File: config.mk
export PLATFORM = asap7
export DESIGN_NAME = alu_txn_driver
export DESIGN_NICKNAME = d
export VERILOG_FILES = /design/src/rtl/alu_txn_pkg.sv /design/src/rtl/alu_txn_driver_stats.sv /design/src/rtl/alu_txn_driver.sv
export SDC_FILE = /design/constraint.sdc
export NUM_CORES = 1
export LEC_CHECK = 0
export BUFFER_PORTS_ARGS = -buffer_cell BUFx2_ASAP7_75t_R
export CAP_MARGIN = 40
export CORE_MARGIN = 0.75
export CORE_UTILIZATION = 38
export CORNER = WC
export CTS_BUF_LIST = BUFx4_ASAP7_75t_R BUFx8_ASAP7_75t_R
export CTS_CLUSTER_SIZE = 24
export DETAILED_ROUTE_END_ITERATION = 8
export HOLD_SLACK_MARGIN = 6.0
export PLACE_DENSITY = 0.64
export SETUP_SLACK_MARGIN = 2.0
export SYNTH_ARGS = -nofsm -noshare
export SYNTH_HDL_FRONTEND = slang
export SYNTH_HIERARCHICAL = 1
export SYNTH_MINIMUM_KEEP_SIZE = 0
export SYNTH_SLANG_ARGS = --single-unit
File: constraint.sdc
# times in ps, capacitances in fF
create_clock -name clk -period 1025 [get_ports clk]
set_input_delay 205 -clock clk [delete_from_list [all_inputs] [get_ports clk]]
set_output_delay 205 -clock clk [all_outputs]
set_load 2 [all_outputs]
File: src/rtl/alu_txn_pkg.sv
// Shared types and constants for the ALU transaction driver.
// The opcode encoding matches the ECO'd 8-bit ALU netlist.
package alu_txn_pkg;

    typedef enum logic [1:0] {
        ST_IDLE = 2'd0,
        ST_WAIT = 2'd1,
        ST_RESP = 2'd2
    } state_e;

    localparam logic [1:0] OP_ADD = 2'd0;
    localparam logic [1:0] OP_SUB = 2'd1;
    localparam logic [1:0] OP_AND = 2'd2;
    localparam logic [1:0] OP_OR  = 2'd3;

    localparam int DEF_WIDTH = 8;
    localparam int DEF_OPW   = 2;
    localparam int DEF_TAGW  = 4;

    localparam logic [15:0] CNT_MAX = 16'hFFFF;

    // Saturating increment used by the overflow statistic.
    function automatic logic [15:0] sat_inc16(input logic [15:0] v);
        return (v == CNT_MAX) ? v : v + 16'd1;
    endfunction

endpackage

File: src/rtl/alu_txn_driver_stats.sv
// Transaction statistics: completed-response count (wrapping) and
// overflowing-response count (saturating), both updated on the response handshake.
module alu_txn_stats
    import alu_txn_pkg::*;
(
    input  logic        clk,
    input  logic        rst_n,
    input  logic        hs_i,
    input  logic        ovf_i,
    output logic [15:0] txn_count_o,
    output logic [15:0] ovf_count_o
);

    logic [15:0] txn_q, txn_d;
    logic [15:0] ovf_q, ovf_d;

    always_comb begin
        txn_d = txn_q + 16'd1;
        ovf_d = ovf_i ? sat_inc16(ovf_q) : ovf_q;
    end

    always_ff @(posedge clk or negedge rst_n) begin
        if (!rst_n) begin
            txn_q <= '0;
            ovf_q <= '0;
        end else if (hs_i) begin
            txn_q <= txn_d;
            ovf_q <= ovf_d;
        end
    end

    assign txn_count_o = txn_q;
    assign ovf_count_o = ovf_q;

endmodule

File: src/rtl/alu_txn_driver.sv
// Single-outstanding requester for the combinational ALU: registers operands,
// waits SETTLE cycles, captures the result and returns a tagged response.
module alu_txn_driver
    import alu_txn_pkg::*;
#(
    parameter int WIDTH  = DEF_WIDTH,
    parameter int OPW    = DEF_OPW,
    parameter int TAGW   = DEF_TAGW,
    parameter int SETTLE = 1
) (
    input  logic             clk,
    input  logic             rst_n,
    input  logic             cmd_valid,
    output logic             cmd_ready,
    input  logic [WIDTH-1:0] cmd_a,
    input  logic [WIDTH-1:0] cmd_b,
    input  logic [OPW-1:0]   cmd_op,
    input  logic [TAGW-1:0]  cmd_tag,
    input  logic             cmd_chk,
    input  logic [WIDTH-1:0] cmd_exp_y,
    output logic [WIDTH-1:0] alu_a,
    output logic [WIDTH-1:0] alu_b,
    output logic [OPW-1:0]   alu_op,
    input  logic [WIDTH-1:0] alu_y,
    input  logic             alu_overflow,
    output logic             rsp_valid,
    input  logic             rsp_ready,
    output logic [WIDTH-1:0] rsp_y,
    output logic             rsp_overflow,
    output logic [TAGW-1:0]  rsp_tag,
    output logic             rsp_mismatch,
    output logic [15:0]      txn_count,
    output logic [15:0]      ovf_count
);

    if (SETTLE < 1) begin : g_bad_settle
        $error("alu_txn_driver: SETTLE must be >= 1");
    end

    localparam int CW = (SETTLE > 1) ? $clog2(SETTLE) : 1;
    localparam logic [CW-1:0] CNT_LOAD = CW'(SETTLE - 1);

    state_e            state_q;
    logic [CW-1:0]     cnt_q;
    logic              cmd_ready_q;
    logic [WIDTH-1:0]  alu_a_q, alu_b_q;
    logic [OPW-1:0]    alu_op_q;
    logic [TAGW-1:0]   tag_q;
    logic              chk_q;
    logic [WIDTH-1:0]  exp_q;
    logic              rsp_valid_q;
    logic [WIDTH-1:0]  rsp_y_q;
    logic              rsp_ovf_q;
    logic [TAGW-1:0]   rsp_tag_q;
    logic              rsp_mm_q;
    logic              rsp_hs;

    assign rsp_hs = rsp_valid_q & rsp_ready;

    // cmd_ready is a registered copy of "in IDLE", so acceptance can never
    // coincide with the RESP->IDLE edge.
    always_ff @(posedge clk or negedge rst_n) begin
        if (!rst_n) begin
            state_q     <= ST_IDLE;
            cnt_q       <= '0;
            cmd_ready_q <= 1'b1;
            alu_a_q     <= '0;
            alu_b_q     <= '0;
            alu_op_q    <= '0;
            tag_q       <= '0;
            chk_q       <= 1'b0;
            exp_q       <= '0;
            rsp_valid_q <= 1'b0;
            rsp_y_q     <= '0;
            rsp_ovf_q   <= 1'b0;
            rsp_tag_q   <= '0;
            rsp_mm_q    <= 1'b0;
        end else begin
            case (state_q)
                ST_IDLE: begin
                    if (cmd_valid && cmd_ready_q) begin
                        alu_a_q     <= cmd_a;
                        alu_b_q     <= cmd_b;
                        alu_op_q    <= cmd_op;
                        tag_q       <= cmd_tag;
                        chk_q       <= cmd_chk;
                        exp_q       <= cmd_exp_y;
                        cnt_q       <= CNT_LOAD;
                        cmd_ready_q <= 1'b0;
                        state_q     <= ST_WAIT;
                    end
                end
                ST_WAIT: begin
                    if (cnt_q == '0) begin
                        rsp_y_q     <= alu_y;
                        rsp_ovf_q   <= alu_overflow;
                        rsp_tag_q   <= tag_q;
                        rsp_mm_q    <= chk_q && (alu_y != exp_q);
                        rsp_valid_q <= 1'b1;
                        state_q     <= ST_RESP;
                    end else begin
                        cnt_q <= cnt_q - 1'b1;
                    end
                end
                ST_RESP: begin
                    if (rsp_ready) begin
                        rsp_valid_q <= 1'b0;
                        cmd_ready_q <= 1'b1;
                        state_q     <= ST_IDLE;
                    end
                end
                default: begin
                    state_q     <= ST_IDLE;
                    cmd_ready_q <= 1'b1;
                    rsp_valid_q <= 1'b0;
                end
            endcase
        end
    end

    alu_txn_stats u_stats (
        .clk         (clk),
        .rst_n       (rst_n),
        .hs_i        (rsp_hs),
        .ovf_i       (rsp_ovf_q),
        .txn_count_o (txn_count),
        .ovf_count_o (ovf_count)
    );

    assign cmd_ready    = cmd_ready_q;
    assign alu_a        = alu_a_q;
    assign alu_b        = alu_b_q;
    assign alu_op       = alu_op_q;
    assign rsp_valid    = rsp_valid_q;
    assign rsp_y        = rsp_y_q;
    assign rsp_overflow = rsp_ovf_q;
    assign rsp_tag      = rsp_tag_q;
    assign rsp_mismatch = rsp_mm_q;

endmodule

# Yosys cells after proc, flatten, opt, wreduce, memory -nomap -nowiden
# Index checks and enable logic that the tools add are counted.
dict set report totals {
  register_bits 82
  in_bits 44
  out_inout_bits 66
  wordCells 54
}
dict set report classes {
  n_addsub 3
  eq_ne 7
  muxes 12
  bitwise 5
  n_reduce_logical 11
}
# operator count
set ops {}
lappend ops {{$add A16 B1 Y16 const B} 2}
lappend ops {{$eq A16 B16 Y1 const B} 1}
lappend ops {{$reduce_and A3 Y1} 4}
lappend ops {{$ne A8 B8 Y1} 1}
lappend ops {{$mux W2} 3}
lappend ops {{$ne A2 B2 Y1 const B} 3}
lappend ops {{$pmux W1 S3} 2}
lappend ops {{$pmux W2 S3} 1}
lappend ops {{$reduce_and A2 Y1} 3}
lappend ops {{$mux W1} 5}
lappend ops {{$not A1 Y1} 4}
lappend ops {{$eq A2 B1 Y1 const B} 1}
lappend ops {{$eq A2 B2 Y1 const B} 1}
lappend ops {{$logic_and A1 B1 Y1} 2}
lappend ops {{$logic_not A2 Y1} 1}
lappend ops {{$pmux W1 S2} 1}
lappend ops {{$reduce_bool A2 Y1} 1}
lappend ops {{$and A1 B1 Y1} 1}
lappend ops {{$sub A1 B1 Y1 const B} 1}

# Longest topological paths before layout
# Gate-level depths: netlist of run 1.
dict set report logic_depth {
  word_depth 3
  depth_mapped 7
  mapped_depth_nobuf 6
}

# By module
# The synthesis of run 1 kept the hierarchy.
# module n_inst cells_each area_per_inst_um2 seq_area_each_um2
set by_module_without_submodules {}
lappend by_module_without_submodules {alu_txn_driver 1 206 32.747 18.575}
lappend by_module_without_submodules {alu_txn_stats 1 156 23.940 12.131}

# Worst setup path before layout of run 1
# No wires, ideal clock.
dict set report synth_timing {
  path_kind {input port to flip-flop}
  from {in rsp_ready}
  to {reg u_stats.ovf_q[11], in the netlist u_stats/ovf_count_o[11]}
  setup_time_ps 37.5
  arrival_time_ps 473.3
  required_ps 987.5
  path_slack_ps 514.2
  path_stages 6
  path_buffers 1
  cell_sequence {AND2x2 -> NAND2x1 -> OR5x1 -> BUFx6f -> OR4x2 -> AOI21x1}
}
dict set report synth_via {
  elab_chain_cells 2
}
# item line_no
set synth_lines {}
lappend synth_lines {{start, declared} alu_txn_driver.sv:27} ;# input logic rsp_ready,
lappend synth_lines {{$and A1 B1 Y1} alu_txn_driver.sv:58} ;# assign rsp_hs = rsp_valid_q & rsp_ready;
lappend synth_lines {{$reduce_and A3 Y1 (no source line)} --}
lappend synth_lines {{end signal, assigned} alu_txn_driver_stats.sv:28} ;# ovf_q <= ovf_d;
lappend synth_lines {{end, declared} alu_txn_driver_stats.sv:15} ;# logic [15:0] ovf_q, ovf_d;
# No other way between the ends.
# A chain may end at the register's enable or synchronous reset.

# Worst setup path after layout of run 1
dict set report layout_timing {
  from {reg state_q[1]}
  to {reg exp_q[4]}
}
dict set report layout_via {
  elab_chain_cells 2
}
# item line_no
set layout_lines {}
lappend layout_lines {{start, declared} alu_txn_driver.sv:43} ;# state_e state_q;
lappend layout_lines {{start signal, assigned} alu_txn_driver.sv:64} ;# state_q <= ST_IDLE;
lappend layout_lines {{start signal, assigned} alu_txn_driver.sv:90} ;# state_q <= ST_WAIT;
lappend layout_lines {{start signal, assigned} alu_txn_driver.sv:100} ;# state_q <= ST_RESP;
lappend layout_lines {{$logic_not A2 Y1} alu_txn_driver.sv:79} ;# case (state_q)
lappend layout_lines {{$reduce_and A2 Y1 (no source line)} --}
lappend layout_lines {{end signal, assigned} alu_txn_driver.sv:87} ;# exp_q <= cmd_exp_y;
lappend layout_lines {{end, declared} alu_txn_driver.sv:50} ;# logic [WIDTH-1:0] exp_q;
# No other way between the ends.

==> results of run 1 <==
==> final timing paths <==
check	start	end	slack (ps)	depth (start not counted)
worst min register to register	rsp_tag[1]	rsp_tag[1]	83	1
max in group asynchronous	rst_n	exp_q[6]	699	2
worst max register to register	state_q[1]	exp_q[4]	460	4
min in group asynchronous	rst_n	u_stats/txn_count_o[15]	143	1
worst max-delay path	state_q[1]	exp_q[4]	460	4
worst min-delay path	rsp_tag[1]	rsp_tag[1]	83	1
==> flip-flops by register name, summed over array words and instances (netlist names), 4 cells and up <==
| name | cells |
|---|---|
| u_stats/ovf_count_o | 16 |
| u_stats/txn_count_o | 16 |
| alu_a | 8 |
| alu_b | 8 |
| exp_q | 8 |
| rsp_y | 8 |
| rsp_tag | 4 |
| tag_q | 4 |
==> stage by stage <==
step / total power (W) / std cells / instance area, µm² / utilization, % / setup WS [ps]
after detailed placement: 0.0002383 / 627 / 68.69 / 46.32 / 447.5
after floorplan: 0.0002036 / 441 / 60.14 / - / 514.3
after global routing: 0.0002953 / 643 / 70.52 / 47.56 / 431.2
after global placement: 0.0002370 / 627 / 68.69 / 46.32 / 453.9
after CTS: 0.0002861 / 643 / 70.52 / 47.56 / 461.7
final: 0.0002836 / 643 / 70.52 / 47.56 / 459.6
==> cell usage in the layout, fill, tap and decap left out <==
master	n
AND2x2	9
AND3x1	14
AND4x1	2
AND4x2	1
AO21x1	16
AO21x2	28
AO32x1	1
AOI211x1	1
AOI21x1	6
AOI22x1	2
BUFx2	109
BUFx3	1
BUFx4	11
BUFx8	4
DFFASRHQNx1	81
INVx1	70
INVx2	3
NAND2x1	4
NOR2x1	36
NOR3x1	2
OA211x2	2
OA21x2	4
OAI21x1	5
OR2x2	2
OR2x4	1
OR3x1	14
OR4x1	12
OR4x2	1
OR5x1	2
TIEHIx1	81
XNOR2x1	4
XNOR2x2	16
XOR2x2	8
==> layout make-up <==
cell class	instances	area share (%)
Tie cell	81	5.024
Multi-Input combinational cell	193	29.15
Inverter	71	4.424
Tap cell	90	3.721
Clock buffer	14	2.440
Sequential cell	81	43.54
Clock inverter	2	0.1654
Timing Repair Buffer	111	11.54
==> cells by family after synthesis <==
logic type / Yosys count / share of synthesized area, %
AO/OA/AOI/OAI: 65 / 11.93
XOR/XNOR: 28 / 8.025
buffers and inverters: 86 / 9.414
flip-flops: 81 / 54.17
other: 2 / 0.1543
AND/OR/NAND/NOR: 100 / 16.31
==> layer usage <==
| metal | up-vias | part of all wire, % |
|---|---|---|
| M7 | - | 0 |
| M6 | 0 | 0 |
| M5 | 0 | 5.1 |
| M4 | 69 | 8.6 |
| M3 | 207 | 45 |
| M2 | 1963 | 42 |
| M1 | 1427 | - |
==> power by group <==
group / total (W) / switching [W] / internal (W)
sequential: 0.000127 / 0.0000199 / 0.000107
clock: 0.0000477 / 0.0000234 / 0.0000243
combinational: 0.000109 / 0.0000474 / 0.0000610
==> flow_summary.json, run 1 <==
{
  "status": "finished, final reports clean",
  "grt_pass1_wl_um": 1663,
  "cpLargestDelayFamily": "simple AND/OR/NAND/NOR gates",
  "wl_m2_um": 417,
  "die_x_um": 13.71,
  "numPortBuffers": 109,
  "leakagePower_nw": 661.0,
  "maxSlewHeadroom_pct": 27.97,
  "fp-row-count": 45,
  "hold_path_class": "register to register",
  "setup_violations": 0,
  "synth_area_um2": 56.69,
  "synth_top_area_share_pct": 54.17,
  "route.m3.wl_um": 446,
  "hold_buffers": 0,
  "gp_congestion": 0.5676,
  "async_reset_ff_share_pct": 100.0,
  "numCtsBuffers": 9,
  "post_drt_wl_per_cell_um": 1.558,
  "synth_common_cells": "DFFASRHQNx1, INVx1, NOR2x1",
  "clk_pin_slew_ps": 36,
  "syn_inst": 362,
  "worstPathMaxFanout": 43,
  "grt_overflow_total": 0,
  "dp_hpwl_um": 756.6,
  "yosysTopAreaCell": "DFFASRHQNx1",
  "syn_to_final_growth_pct": 24.41,
  "yosys_warnings": 33,
  "drtPass1Iterations": 3,
  "grt_pass1_vias": 3579,
  "hold_slack_ps": 83.26,
  "drv_cap": 0,
  "synth_seq_cells": 81,
  "cp.arrival_ps": 652,
  "grt_usage_pct": 6.801,
  "core_um2": 148.3,
  "avgSynthCellArea_um2": 0.1566,
  "finalSetupTns_ps": 0,
  "start_util_pct": 38.23,
  "synthTopCellsByArea": "DFFASRHQNx1, NOR2x1, INVx1",
  "nNetsFinal": 592,
  "vias": 3666,
  "path_buf_inv": 1,
  "drv_slew": 0,
  "htreeDepth": 3,
  "clock.fmax_mhz": 1769,
  "use_m4_pct": 2.905,
  "layout-drive-gt1-share_pct": 36.17,
  "fillCellCount": 789,
  "skew_ps": 6.405,
  "root_buffer": "BUFx4",
  "clock_sinks": 81,
  "synth_cell_types": 33,
  "postCtsSetupRepairBufs": 0,
  "clk_path_buf_depth": 2,
  "rsz0062_at_grt": "no",
  "clk_latency_ps": 93,
  "period_share_pct": 55.16,
  "ios": 110,
  "diodes": 0,
  "seq_area_frac_synth_pct": 54.17,
  "startpoint_type": "register",
  "period_needed_ps": 565.4,
  "tightest_slew_ps": 230.5,
  "peakVddDrop_mv": 0.7735,
  "yosys_most_used_dff": "DFFASRHQNx1",
  "crit_type": "register to register",
  "m2_usage_pct": 15.15,
  "multi_input_area_um2": 20.56,
  "routed_wl_um": 1002,
  "ant_nets": 0,
  "dieArea_um2": 188.0,
  "drc": 0,
  "cts_tree": "done",
  "cts-resized-gates": 0,
  "pwr_density_cell_nw_per_um2": 4021,
  "drt_iter0_drc": 95,
  "crit_path_top_delay_cell": "DFFASRHQNx1",
  "grtUsagem3_pct": 12.22,
  "crit_path_end_kind": "register",
  "grt_max_degree": 54,
  "seq_area_um2": 30.71,
  "hold_violations": 0,
  "required_ps": 1112,
  "die_h_um": 13.71,
  "grt-busiest-layer": "M2",
  "routed_via_density": 5.701,
  "synth_most_common_cell": "DFFASRHQNx1",
  "wl_m4_um": 86,
  "slowest_delay_ps": 178,
  "path_cells": "AND4x2 > BUFx3 > NOR2x1 > AO21x2"
}
Power figures use the tool's default switching activity.
==> run 2: changes to the inputs <==
Clock period 1025 ps to 530 ps, I/O delays scaled along.
==> run 2 against run 1 <==
  * Combinational power up 94%
  * Sequential share of layout area is essentially flat
  * Global-route usage grew 0.23 points
  * Clock power rose by 56%
  * Final cell count is 0.47% higher
  * Highest routed layer unchanged
==> flow_summary.json, run 2 (synthesized netlist as in run 1, its figures left out) <==
{
  "m2_usage_pct": 15.29,
  "skew_ps": 5.582,
  "tightest_slew_ps": 205.9,
  "route.m3.wl_um": 462,
  "vias": 3661,
  "root_buffer": "BUFx4",
  "drv_slew": 0,
  "grt-busiest-layer": "M2",
  "maxSlewHeadroom_pct": 35.67,
  "crit_type": "register to register",
  "start_util_pct": 38.23,
  "drtPass1Iterations": 2,
  "htreeDepth": 3,
  "fp-row-count": 45,
  "drc": 0,
  "place_area_um2": 69.11,
  "routed_wl_um": 1015,
  "dp_hpwl_um": 771.6,
  "clock.fmax_mhz": 2255,
  "dieArea_um2": 188.0,
  "diodes": 0,
  "grtUsagem3_pct": 12.85,
  "clock_sinks": 81,
  "final_common_cell": "BUFx2",
  "gp_congestion": 0.5587,
  "worstPathMaxFanout": 7,
  "crit_start": "u_stats/ovf_count_o[1]",
  "ios": 110,
  "layout-drive-gt1-share_pct": 36.51,
  "syn_to_final_growth_pct": 24.31,
  "startpoint_type": "register",
  "pwr_density_cell_nw_per_um2": 7528,
  "numCtsBuffers": 9,
  "drv_cap": 0,
  "numPortBuffers": 109,
  "nNetsFinal": 595,
  "routed_via_density": 5.667,
  "grt_overflow_total": 0,
  "status": "finished, final reports clean",
  "r2r_cells": 4,
  "hold_buffers": 0,
  "grt_pass1_vias": 3683,
  "die_x_um": 13.71,
  "ant_nets": 0,
  "stdcell_area_um2": 70.47,
  "wl_m4_um": 86,
  "die_h_um": 13.71,
  "clk_latency_ps": 92,
  "cp.arrival_ps": 505,
  "drt_iter0_drc": 128,
  "finalSetupTns_ps": 0,
  "period_needed_ps": 443.4,
  "r2r-start": "u_stats/ovf_count_o[1]",
  "core_um2": 148.3,
  "cts-resized-gates": 0,
  "wl_m2_um": 415,
  "rsz0062_at_grt": "no",
  "setup_violations": 0,
  "p_total_w": 0.0005304,
  "grt_max_degree": 52,
  "layout_common_cells": "BUFx2, DFFASRHQNx1, TIEHIx1",
  "peakVddDrop_mv": 1.560,
  "postCtsSetupRepairBufs": 0,
  "cts_tree": "done",
  "period_share_pct": 83.67,
  "clk_pin_slew_ps": 37,
  "hold_violations": 0,
  "timing.rr.end": "u_stats/ovf_count_o[11]",
  "grt_usage_pct": 7.032,
  "rrSetupSlack_ps": 87,
  "grt_pass1_wl_um": 1716,
  "crit_end": "u_stats/ovf_count_o[11]",
  "clk_path_buf_depth": 2,
  "post_drt_wl_per_cell_um": 1.571,
  "hold_path_class": "input port to register",
  "required_ps": 592,
  "leakagePower_nw": 666.0,
  "use_m4_pct": 3.135,
  "crit_path_end_kind": "register"
}
[run 2: changes by cell type in the layout (fill, tap and decap cells not counted), sizes merged]
cell and change:
BUF -2, INV +5
[run 2: worst max-delay path, stage by stage, from the launching register on]
cell and delay (ps):
DFFASRHQNx1 119, OR4x1 82, OR5x1 110, OR4x2 80
AOI21x1 20
[run 2: cell type report]
| cell class | instances | area [µm²] |
|---|---|---|
| Sequential cell | 81 | 30.71 |
| Tie cell | 81 | 3.543 |
| Multi-Input combinational cell | 193 | 20.56 |
| Tap cell | 90 | 2.624 |
| Inverter | 71 | 3.120 |
| Clock inverter | 7 | 0.4374 |
| Timing Repair Buffer | 114 | 8.558 |
| Fill cell | 788 | 77.81 |
| Clock buffer | 9 | 0.9185 |
[run 2: layer usage]
layer  up-vias  part of all wire [%]
M3         201                    46
M1        1433                     -
M5           0                   5.0
M6           0                     0
M4          69                   8.5
M7           -                     0
M2        1958                    41
[run 2: worst min-delay path by stage]
stage / cells past startpoint / slack [ps] / start / endpoint
global route: 2 / 28 / cmd_a[7] / alu_a[7]
detailed placement: 1 / 84 / rsp_tag[3] / rsp_tag[3]
floorplan: 0 / 63 / rst_n / cmd_ready
global placement: 1 / 84 / rsp_tag[3] / rsp_tag[3]
finish: 2 / 38 / cmd_a[7] / alu_a[7]
CTS: 2 / 34 / cmd_a[7] / alu_a[7]
[run 2: where the power goes]
part	internal, W	total (W)	switching [W]
registers	0.000207	0.000245	0.0000379
clock network	0.0000271	0.0000743	0.0000472
logic	0.000118	0.000211	0.0000927
[run 2: stage by stage]
stage          util (%)  setup slack, ps  cells  hold slack (ps)
2_1_floorplan         -            99.98    441            63.16
3_3_place_gp      46.61            71.49    630            84.09
3_5_place_dp      46.61            66.91    630            83.93
4_1_cts           47.52            86.02    646            33.77
5_1_grt           47.52            71.78    646            28.02
6_report          47.52            86.57    646            38.32
==> run 3: changes to the inputs <==
Settings changed: PLACE_DENSITY 0.64 to 0.67.
Clock period 530 ps to 360 ps, I/O delays scaled along.
==> run 3 against run 2 <==
  * The run now ends with negative setup slack unresolved
  * Count of clock-buffer cells in the layout up 6
  * Sequential share of layout area down 5.2 points
  * Die area unchanged
  * Combinational power up 85%
  * Largest power group is now combinational logic
==> flow_summary.json, run 3 (synthesized netlist as in run 1, its figures left out) <==
{
  "status": "finished, violations left",
  "violations": "negative setup slack",
  "layout.cells.non_filler": 749,
  "vias": 4159,
  "dpl_worst_slack_ps": -39.28,
  "cts_tree": "done",
  "drtPass1Iterations": 4,
  "r2r_cells": 4,
  "tightest_slew_ps": 184.2,
  "syn_to_final_growth_pct": 41.18,
  "post_drt_wl_per_cell_um": 1.503,
  "cp.arrival_ps": 463,
  "peakVddDrop_mv": 2.384,
  "diodes": 0,
  "multi_input_area_um2": 20.86,
  "wl_m4_um": 95,
  "crit_path_top_delay_cell": "OR5x1",
  "layout_common_cells": "BUFx2, DFFASRHQNx1, TIEHIx1",
  "startpoint_type": "register",
  "crit_start": "u_stats/ovf_count_o[3]",
  "slowest_delay_ps": 103,
  "rrSetupSlack_ps": -40,
  "leakagePower_nw": 887.6,
  "routed_via_density": 5.553,
  "grt_pass1_wl_um": 1804,
  "fillCellCount": 780,
  "drc": 0,
  "nNetsFinal": 699,
  "wl_m2_um": 431,
  "route.m3.wl_um": 554,
  "drv_slew": 0,
  "grt_overflow_total": 0,
  "clock.fmax_mhz": 2499,
  "ios": 110,
  "drt_iter0_drc": 86,
  "clock_sinks": 81,
  "crit_end": "u_stats/ovf_count_o[11]",
  "maxSlewHeadroom_pct": 42.44,
  "grt_usage_pct": 7.395,
  "crit_path_end_kind": "register",
  "period_share_pct": 111.1,
  "hold_violations": 0,
  "cpLargestDelayFamily": "simple AND/OR/NAND/NOR gates",
  "seq_area_um2": 30.71,
  "htreeDepth": 3,
  "drv_cap": 0,
  "utilization_pct": 53.97,
  "skew_ps": 5.621,
  "final_common_cell": "BUFx2",
  "path_buf_inv": 0,
  "clk_latency_ps": 91,
  "grt_max_degree": 46,
  "worstPathMaxFanout": 6,
  "layout-drive-gt1-share_pct": 49.32,
  "clk_pin_slew_ps": 34,
  "ant_nets": 0,
  "dp_hpwl_um": 840.4,
  "die_h_um": 13.71,
  "grt_pass1_vias": 3979,
  "setup_violations": 24,
  "crit_type": "register to register",
  "setup_ws_ps": -40.13,
  "numPortBuffers": 109,
  "routed_wl_um": 1126,
  "core_um2": 148.3,
  "timing.rr.end": "u_stats/ovf_count_o[11]",
  "cp_num_cells": 4,
  "start_util_pct": 38.23,
  "fp-row-count": 45,
  "path_cells": "OR4x1 > OR5x1 > OR4x2 > AOI21x1",
  "clk_path_buf_depth": 2,
  "hold_slack_ps": 13.12,
  "pwr_density_cell_nw_per_um2": 10880,
  "root_buffer": "BUFx4",
  "dieArea_um2": 188.0,
  "r2r-start": "u_stats/ovf_count_o[3]",
  "place_inst": 673,
  "rsz0062_at_grt": "yes",
  "period_needed_ps": 400.1,
  "required_ps": 423,
  "gp_congestion": 0.5589,
  "hold_path_class": "input port to register",
  "die_x_um": 13.71,
  "numCtsBuffers": 9,
  "finalSetupTns_ps": -419.4
}
[run 3: report_power, final]
part | switching [W] | internal (W) | total (W) | leakage, nW
Combinational | 0.000163 | 0.000227 | 0.000391 | 668
Clock | 0.0000630 | 0.0000616 | 0.000125 | 26.4
Sequential | 0.0000499 | 0.000305 | 0.000355 | 194
[run 3: worst min path at each step]
stage,cells past startpoint,startpoint,endpoint
2_1_floorplan,0,rst_n,cmd_ready
3_3_place_gp,1,rsp_tag[2],rsp_tag[2]
3_5_place_dp,1,rsp_tag[3],rsp_tag[3]
4_1_cts,2,cmd_op[1],alu_op[1]
5_1_grt,2,cmd_exp_y[1],exp_q[1]
6_report,2,cmd_b[2],alu_b[2]
[run 3: per-stage QoR]
step / power (W) / area, µm²
global route: 0.0009026 / 80.03
detailed placement: 0.0007029 / 72.43
global placement: 0.0006992 / 72.43
CTS: 0.0008509 / 75.95
floorplan: 0.0005808 / 60.29
finish: 0.0008704 / 80.03
[run 3: area by class of cell]
class                           count  area share [%]
Clock buffer                       15           2.004
Inverter                           71           4.263
Multi-Input combinational cell    194           26.07
Sequential cell                    81           38.37
Tap cell                           90           3.279
Tie cell                           81           4.427
Timing Repair Buffer              217           21.59
[run 3: repair_timing]
action / 4_1_cts / 5_1_grt
resized for setup: 40 / 42
hold buffers: 4 / 23
pin swaps: 14 / 21
endpoints found under the hold margin: 4 / 23
setup buffers: 9 / 29
setup endpoints to repair: 38 / 55
gates cloned: 1 / 0
[run 3: routing by layer]
| metal | part of all wire [%] | track usage [%] |
|---|---|---|
| M7 | 0 | 0 |
| M6 | 0 | 0 |
| M3 | 49 | 14.76 |
| M5 | 4.0 | 2.977 |
| M2 | 38 | 15.05 |
| M4 | 8.4 | 3.511 |
[run 3: worst reg2reg max path, stage by stage, from the launching register on]
cell	delay, ps
DFFASRHQNx1	97
OR4x1	73
OR5x1	103
OR4x2	81
AOI21x1	19
